File: src/rtl/dmem_uart_tx.sv
// dmem_uart_tx: memory-mapped 8N1 UART transmitter with a small TX byte FIFO.
// Latency: a byte pushed at edge N into an empty, idle block is popped at N+1 and its start bit drives tx from N+1.
// Backpressure: none on the bus; a push into a full FIFO with no pop that cycle is dropped and sets sticky overrun.
//
// Ports:
//   clk, rst            clock and synchronous active-high reset
//   data_in, addr_in    write data and byte address from the core
//   byteen              byte-lane enables for writes
//   mem_read, mem_write access strobes; the block only responds inside its 16-byte window
//   data_out            combinational read data (0 when not selected or not reading)
//   tx                  registered serial output, idle high
//
// Register map (word offsets inside the window):
//   0x0 TXDATA  W    byteen[0] pushes data_in[7:0]; reads 0
//   0x4 STATUS  R/W1C bit0 full, bit1 empty, bit2 busy, bit3 overrun (W1C), FIFO count from bit 8 up
//   0x8 BAUDDIV R/W  16-bit clock cycles per bit, byte-lane writable, 0 is stored as 1
//   0xC reserved

// dmem_uart_tx_fifo: circular-buffer FIFO whose push is accepted when not full or when a pop happens the same cycle.
// Latency: a push is visible at the head on the following cycle; head data is read combinationally.
// Backpressure: push_rdy_o low only when full with no pop; pops on an empty FIFO are ignored.
//
// Ports: push_vld_i/push_dat_i/push_rdy_o push side, pop_i pop request,
//        head_dat_o oldest entry, count_o/full_o/empty_o occupancy.
module dmem_uart_tx_fifo #(
  parameter int DW    = 8,
  parameter int DEPTH = 4
) (
  input  logic                   clk,
  input  logic                   rst,
  input  logic                   push_vld_i,
  input  logic [DW-1:0]          push_dat_i,
  output logic                   push_rdy_o,
  input  logic                   pop_i,
  output logic [DW-1:0]          head_dat_o,
  output logic [$clog2(DEPTH):0] count_o,
  output logic                   full_o,
  output logic                   empty_o
);
  localparam int AW = $clog2(DEPTH);
  localparam int CW = AW + 1;

  logic [DW-1:0] mem_q [DEPTH];
  logic [AW-1:0] wr_ptr_q, wr_ptr_d;
  logic [AW-1:0] rd_ptr_q, rd_ptr_d;
  logic [CW-1:0] count_q, count_d;
  logic          push_acc;
  logic          pop_acc;

  assign empty_o    = (count_q == '0);
  assign full_o     = (count_q == CW'(DEPTH));
  assign pop_acc    = pop_i && !empty_o;
  // When full, the slot being freed by the pop is the one the write pointer
  // already points at; the pop reads it before the edge, the push overwrites it at the edge.
  assign push_rdy_o = !full_o || pop_acc;
  assign push_acc   = push_vld_i && push_rdy_o;
  assign head_dat_o = mem_q[rd_ptr_q];
  assign count_o    = count_q;

  always_comb begin
    wr_ptr_d = wr_ptr_q;
    rd_ptr_d = rd_ptr_q;
    count_d  = count_q;
    if (push_acc) wr_ptr_d = wr_ptr_q + AW'(1);
    if (pop_acc)  rd_ptr_d = rd_ptr_q + AW'(1);
    case ({push_acc, pop_acc})
      2'b10:   count_d = count_q + CW'(1);
      2'b01:   count_d = count_q - CW'(1);
      default: count_d = count_q;
    endcase
  end

  always_ff @(posedge clk) begin
    if (rst) begin
      wr_ptr_q <= '0;
      rd_ptr_q <= '0;
      count_q  <= '0;
    end else begin
      wr_ptr_q <= wr_ptr_d;
      rd_ptr_q <= rd_ptr_d;
      count_q  <= count_d;
    end
  end

  always_ff @(posedge clk) begin
    if (push_acc) mem_q[wr_ptr_q] <= push_dat_i;
  end
endmodule

module dmem_uart_tx #(
  parameter int               WIDTH       = 32,
  parameter logic [WIDTH-1:0] BASE_ADDR   = 32'h1000_0000,
  parameter int               FIFO_DEPTH  = 4,
  parameter logic [15:0]      DEFAULT_DIV = 16'd868
) (
  input  logic             clk,
  input  logic             rst,
  input  logic [WIDTH-1:0] data_in,
  input  logic [WIDTH-1:0] addr_in,
  input  logic [3:0]       byteen,
  input  logic             mem_read,
  input  logic             mem_write,
  output logic [WIDTH-1:0] data_out,
  output logic             tx
);
  localparam int CW = $clog2(FIFO_DEPTH) + 1;

  typedef enum logic [1:0] {
    S_IDLE  = 2'd0,
    S_START = 2'd1,
    S_DATA  = 2'd2,
    S_STOP  = 2'd3
  } state_t;

  state_t        state_q, state_d;
  logic [15:0]   baud_q, baud_d;
  logic [15:0]   div_q, div_d;     // divider latched for the frame in flight
  logic [15:0]   cnt_q, cnt_d;     // cycles elapsed within the current bit
  logic [7:0]    shift_q, shift_d;
  logic [2:0]    bit_q, bit_d;
  logic          tx_q, tx_d;
  logic          ovr_q, ovr_d;

  logic          sel;
  logic [1:0]    reg_off;
  logic          wr_en;
  logic          push_vld;
  logic          push_rdy;
  logic          pop;
  logic [7:0]    head_dat;
  logic [CW-1:0] fifo_count;
  logic          fifo_full;
  logic          fifo_empty;
  logic          busy;
  logic          bit_end;
  logic [15:0]   baud_merged;
  logic          unused_bits;

  assign sel      = (addr_in[WIDTH-1:4] == BASE_ADDR[WIDTH-1:4]);
  assign reg_off  = addr_in[3:2];
  assign wr_en    = sel && mem_write;
  assign push_vld = wr_en && (reg_off == 2'd0) && byteen[0];
  assign busy     = (state_q != S_IDLE);
  assign bit_end  = (cnt_q == div_q - 16'd1);
  assign tx       = tx_q;

  assign unused_bits = ^{addr_in[1:0], data_in[WIDTH-1:16], byteen[3:2]};

  dmem_uart_tx_fifo #(
    .DW    (8),
    .DEPTH (FIFO_DEPTH)
  ) u_fifo (
    .clk        (clk),
    .rst        (rst),
    .push_vld_i (push_vld),
    .push_dat_i (data_in[7:0]),
    .push_rdy_o (push_rdy),
    .pop_i      (pop),
    .head_dat_o (head_dat),
    .count_o    (fifo_count),
    .full_o     (fifo_full),
    .empty_o    (fifo_empty)
  );

  // Register writes: BAUDDIV byte lanes and overrun (a dropped push beats a same-edge W1C).
  always_comb begin
    baud_merged = baud_q;
    if (byteen[0]) baud_merged[7:0]  = data_in[7:0];
    if (byteen[1]) baud_merged[15:8] = data_in[15:8];
    baud_d = baud_q;
    if (wr_en && (reg_off == 2'd2)) begin
      baud_d = (baud_merged == 16'd0) ? 16'd1 : baud_merged;
    end

    ovr_d = ovr_q;
    if (wr_en && (reg_off == 2'd1) && byteen[0] && data_in[3]) ovr_d = 1'b0;
    if (push_vld && !push_rdy) ovr_d = 1'b1;
  end

  // Transmit FSM: each of START, 8 DATA bits and STOP lasts div_q cycles.
  always_comb begin
    state_d = state_q;
    cnt_d   = cnt_q;
    div_d   = div_q;
    shift_d = shift_q;
    bit_d   = bit_q;
    pop     = 1'b0;
    case (state_q)
      S_IDLE: begin
        if (!fifo_empty) begin
          pop     = 1'b1;
          shift_d = head_dat;
          div_d   = baud_q;
          cnt_d   = 16'd0;
          bit_d   = 3'd0;
          state_d = S_START;
        end
      end
      S_START: begin
        if (bit_end) begin
          cnt_d   = 16'd0;
          state_d = S_DATA;
        end else begin
          cnt_d = cnt_q + 16'd1;
        end
      end
      S_DATA: begin
        if (bit_end) begin
          cnt_d   = 16'd0;
          shift_d = {1'b0, shift_q[7:1]};
          bit_d   = bit_q + 3'd1;
          if (bit_q == 3'd7) state_d = S_STOP;
        end else begin
          cnt_d = cnt_q + 16'd1;
        end
      end
      S_STOP: begin
        if (bit_end) begin
          cnt_d   = 16'd0;
          state_d = S_IDLE;
        end else begin
          cnt_d = cnt_q + 16'd1;
        end
      end
      default: state_d = S_IDLE;
    endcase

    // tx is registered from the next state so the line is glitch-free.
    case (state_d)
      S_START: tx_d = 1'b0;
      S_DATA:  tx_d = shift_d[0];
      default: tx_d = 1'b1;
    endcase
  end

  always_ff @(posedge clk) begin
    if (rst) begin
      state_q <= S_IDLE;
      baud_q  <= DEFAULT_DIV;
      div_q   <= DEFAULT_DIV;
      cnt_q   <= 16'd0;
      shift_q <= 8'd0;
      bit_q   <= 3'd0;
      tx_q    <= 1'b1;
      ovr_q   <= 1'b0;
    end else begin
      state_q <= state_d;
      baud_q  <= baud_d;
      div_q   <= div_d;
      cnt_q   <= cnt_d;
      shift_q <= shift_d;
      bit_q   <= bit_d;
      tx_q    <= tx_d;
      ovr_q   <= ovr_d;
    end
  end

  // Read mux shows pre-edge state, so a simultaneous read+write returns the old value.
  always_comb begin
    data_out = '0;
    if (sel && mem_read) begin
      case (reg_off)
        2'd1: begin
          data_out[0]      = fifo_full;
          data_out[1]      = fifo_empty;
          data_out[2]      = busy;
          data_out[3]      = ovr_q;
          data_out[8 +: CW] = fifo_count;
        end
        2'd2:    data_out[15:0] = baud_q;
        default: data_out = '0;
      endcase
    end
  end
endmodule

File: config.mk
export PLATFORM = ihp-sg13g2
export DESIGN_NAME = dmem_uart_tx
export DESIGN_NICKNAME = d
export VERILOG_FILES = /design/src/rtl/dmem_uart_tx.sv
export SDC_FILE = /design/constraint.sdc
export NUM_CORES = 1
export LEC_CHECK = 0
export BUFFER_PORTS_ARGS = -buffer_cell sg13g2_buf_1
export CAP_MARGIN = 10
export CORE_MARGIN = 35
export CORE_UTILIZATION = 60
export DETAILED_ROUTE_END_ITERATION = 10
export PLACE_DENSITY = 0.87
export SYNTH_ARGS = -nofsm -noshare
export SYNTH_HDL_FRONTEND = slang
export SYNTH_SLANG_ARGS = --single-unit
File: constraint.sdc
create_clock -name clk -period 5.41 [get_ports clk]
set_clock_uncertainty 0.2 [all_clocks]
set_input_delay 0.2705 -clock clk [delete_from_list [all_inputs] [get_ports clk]]
set_output_delay 0.2705 -clock clk [all_outputs]
set_load 0.02 [all_outputs]
==> summary.md <==
| Metric | Value |
|---|---|
| Status | `finished, violations left` |
| Failing checks | `fanout limit` |
| Yosys cell types | `35` |
| Chip height | `204 um` |
| Setup Crit Path Kind | `flip-flop to flip-flop` |
| Ant diodes | `0` |
| Final hold vios | `0` |
| Skew-Pair Late Insertion Delay | `340 ps` |
| Post_cts resized | `0` |
| I/O pins | `105` |
| GRT Residual Overflow | `0` |
| Synth Register Bits | `104` |
| Post-Syn Area per Cell | `17.0 um2` |
| CP peak stage delay | `630 ps` |
| Post-DP HPWL | `17200 um` |
| Period Utilization, post-route | `53.8%` |
| Tap cells | `0` |
| Hold Path Sink | `u_fifo.mem_q[3][6]` |
| Metal2 WL | `11600 um` |
| Final setup fails | `0` |
| CP startpoint | `div_q[1]` |
| CP top delay family | `simple AND/OR/NAND/NOR gates` |
| Detailed-router iteration count before antenna repair | `4` |
| Max-slew violations | `0` |
| Share of cells above drive strength 1 | `3.80%` |
| Worst hold start | `data_in[6]` |
| Total number of vias | `5044` |
| Largest net degree at the start of global routing | `17` |
| Metal4 WL | `1330 um` |
| Crit path time final | `2910 ps` |
| Postcts setup bufs | `0` |
| Slowest CP cell | `o21ai_1` |
| H-tree level count | `4` |
| Hold_ws | `36.1 ps` |
| Core box area | `~17000 um2` |
| Iter 0 DRT Violations | `344` |
| Port bufs | `68` |
| Leakage | `368 nW` |
| Initial antenna violation count | `0` |
| Die Width | `204 um` |
| Nets | `881` |
| Slew headroom | `a little over half` |
| VDD IR-drop max | `1.39 mV` |
| RSZ-0062 raised after global routing | `false` |
| Num CTS Buffers | `17` |
| Crit-path cells | `nor4_2 -> nand4_1 -> nor4_1 -> or3_1 -> nand4_1 -> o21ai_1 -> buf_1 -> nor2_2` |
| Worst r2r src | `div_q[1]` |
| Ys Warns | `1` |
| Site Rows | `34` |
| Hold Buf Count CTS | `12` |
| Post-synthesis sequential area ratio | `47.6%` |
| Worst r2r path cells | `8` |
| Reg2Reg Setup Slack | `between 2000 and 2500 ps` |
| Crit Path Max Fanout | `8` |
| Area growth syn-to-layout | `15.3%` |
| Mapped cell area | `10700 um2` |
| PnR Total Power | `1.49 mW` |
| Die ar. | `41400 um2` |
| Worst path buffer plus inverter count | `1` |
| Initial Util | `62.4%` |
| Number of global-route vias before repair | `4855` |
| Final Routed Wirelength | `22000 um` |
| CTS Sinks | `between 100 and 150` |
| R2r endpoint | `cnt_q[9]` |
| Crit end category | `flip-flop` |
| CP Launch Type | `flip-flop` |
| Fillers | `745` |
| Avg Vias per Cell | `6.19` |
| Final setup TNS | `0 ps` |
| First-pass GRT wire length | `between 30000 and 40000 um` |
| Primary FF master, synth | `dfrbpq_1` |
| Most used cell along the critical path | `nand4_1` |
| Hold depth | `2` |
| Fmax | `about 340 MHz` |
| Mapped Cells | `630` |
| Final Wtd Congestion | `0.587` |
| Req. time, crit path | `around 5400 ps` |
| Clock-pin slew on the worst setup and hold paths | `40 ps` |
| ANT nets after route | `0` |
| Root Buffer | `buf_4` |
| Slew @ Worst Pin | `between 1000 and 1500 ps` |
| Clk buf depth | `2` |
| Avg WL per Cell | `roughly 27 um` |
| GRT Overall Usage | `7.00%` |
| Metal3 wire len | `9110 um` |
| CTS tree | `built` |
| Worst Hold Class | `input port to flip-flop` |
| CP arrival | `2930 ps` |
| Max-fanout violation count | `1` |
| Pwr dens | `about 120 nW/um2` |
| DRC Markers | `0` |
| Max-Cap Viols | `0` |
## how the worst max path moves through the flow
stage	to	slack [ps]	cells after the start
6_report	cnt_q[9]	2500	8
2_1_floorplan	u_fifo.mem_q[1][3]	3450	9
3_5_place_dp	u_fifo.mem_q[0][5]	2380	7
4_1_cts	cnt_q[7]	2510	8
3_3_place_gp	u_fifo.mem_q[0][5]	2570	7
5_1_grt	cnt_q[7]	2300	8
## cell type report
type | count | area, um2 | share of cell area, %
Tie cell | 120 | 871 | 7.05
Inverter | 17 | 92.5 | 0.749
Timing Repair Buffer | 106 | 887 | 7.18
Multi-Input combinational cell | 443 | 4970 | 40.2
Clock buffer | 17 | 392 | 3.17
Clock inverter | 8 | 43.5 | 0.353
Sequential cell | 104 | 5090 | 41.3
## cells by family after synthesis
| family | share of synthesized area [%] |
|---|---|
| simple gates | 23.9 |
| flops | 47.6 |
| buf+inv | 5.88 |
| compound gates | 7.06 |
| mux | 11.3 |
| xor+xnor | 4.07 |
| other cells | 0.136 |
## sequential cells by signal, summed over array words and instances, names as in the netlist, named ones only
name and flops:
u_fifo.mem_q 32, u_fifo.wr_ptr_q 2, bit_q 3, state_q 2, baud_q 16, u_fifo.rd_ptr_q 2, cnt_q 16, tx 1
div_q 16, ovr_q 1, u_fifo.count_o 3, shift_q 8
## power by group
part           internal, mW  switching, mW  total (mW)
clock network         0.228          0.190       0.418
registers              1.03  0.00000000201        1.03
logic                0.0138         0.0323      0.0462
total                  1.27          0.222        1.49
## layout by cell type (no fill, tap or decap)
cell type	netlist	routed
nand3b_1	6	6
a221oi_1	11	11
nor4_1	24	24
a21oi_1	28	28
buf_1	58	93
nor4_2	4	4
nand3_1	28	28
a21o_1	2	2
a22oi_1	10	10
inv_1	17	25
mux2_1	50	50
mux4_1	8	8
dfrbpq_1	104	104
tielo	1	16
dlygate4sd3_1	0	13
nand4_1	14	14
nor2b_1	12	12
tiehi	1	104
nor3_1	26	26
nor2_2	10	10
and2_1	26	26
and4_1	1	1
nand2_1	63	63
o21ai_1	23	23
and3_1	7	7
or2_1	5	5
buf_8	1	16
buf_4	2	1
xnor2_1	13	13
or3_1	3	3
or4_1	2	2
xor2_1	17	17
nor2_1	46	46
nand2b_1	4	4
## cell usage after synthesis (all sizes together), types with 12 or more instances
master	count	area, um2
xnor2	13	189
inv	17	92.5
nor4	28	348
nand2	63	457
and2	26	236
nor3	26	236
o21ai	23	209
xor2	17	247
nor2b	12	109
a21oi	28	254
mux2	50	907
nand4	14	152
dfrbpq	104	5090
nand3	28	254
buf	64	537
nor2	56	443
## layer usage
metal | vias to the layer above | part of all wire [%] | GRT usage, %
Metal1 | 2518 | - | -
Metal2 | 2299 | 53 | 18.1
Metal3 | 225 | 41 | 10.4
Metal4 | 2 | 6.0 | 0.383
Metal5 | - | 0.018 | 0
## stage by stage
step	util, %	cells	instance area (um2)	worst slack, ps
after floorplan	-	748	11600	3450
after global placement	68.2	777	11700	2570
after detailed placement	68.2	777	11700	2380
after CTS	71.9	814	12300	2510
after global routing	72.0	815	12300	2300
final	72.0	815	12300	2500
(Power assumes the default switching activity.)
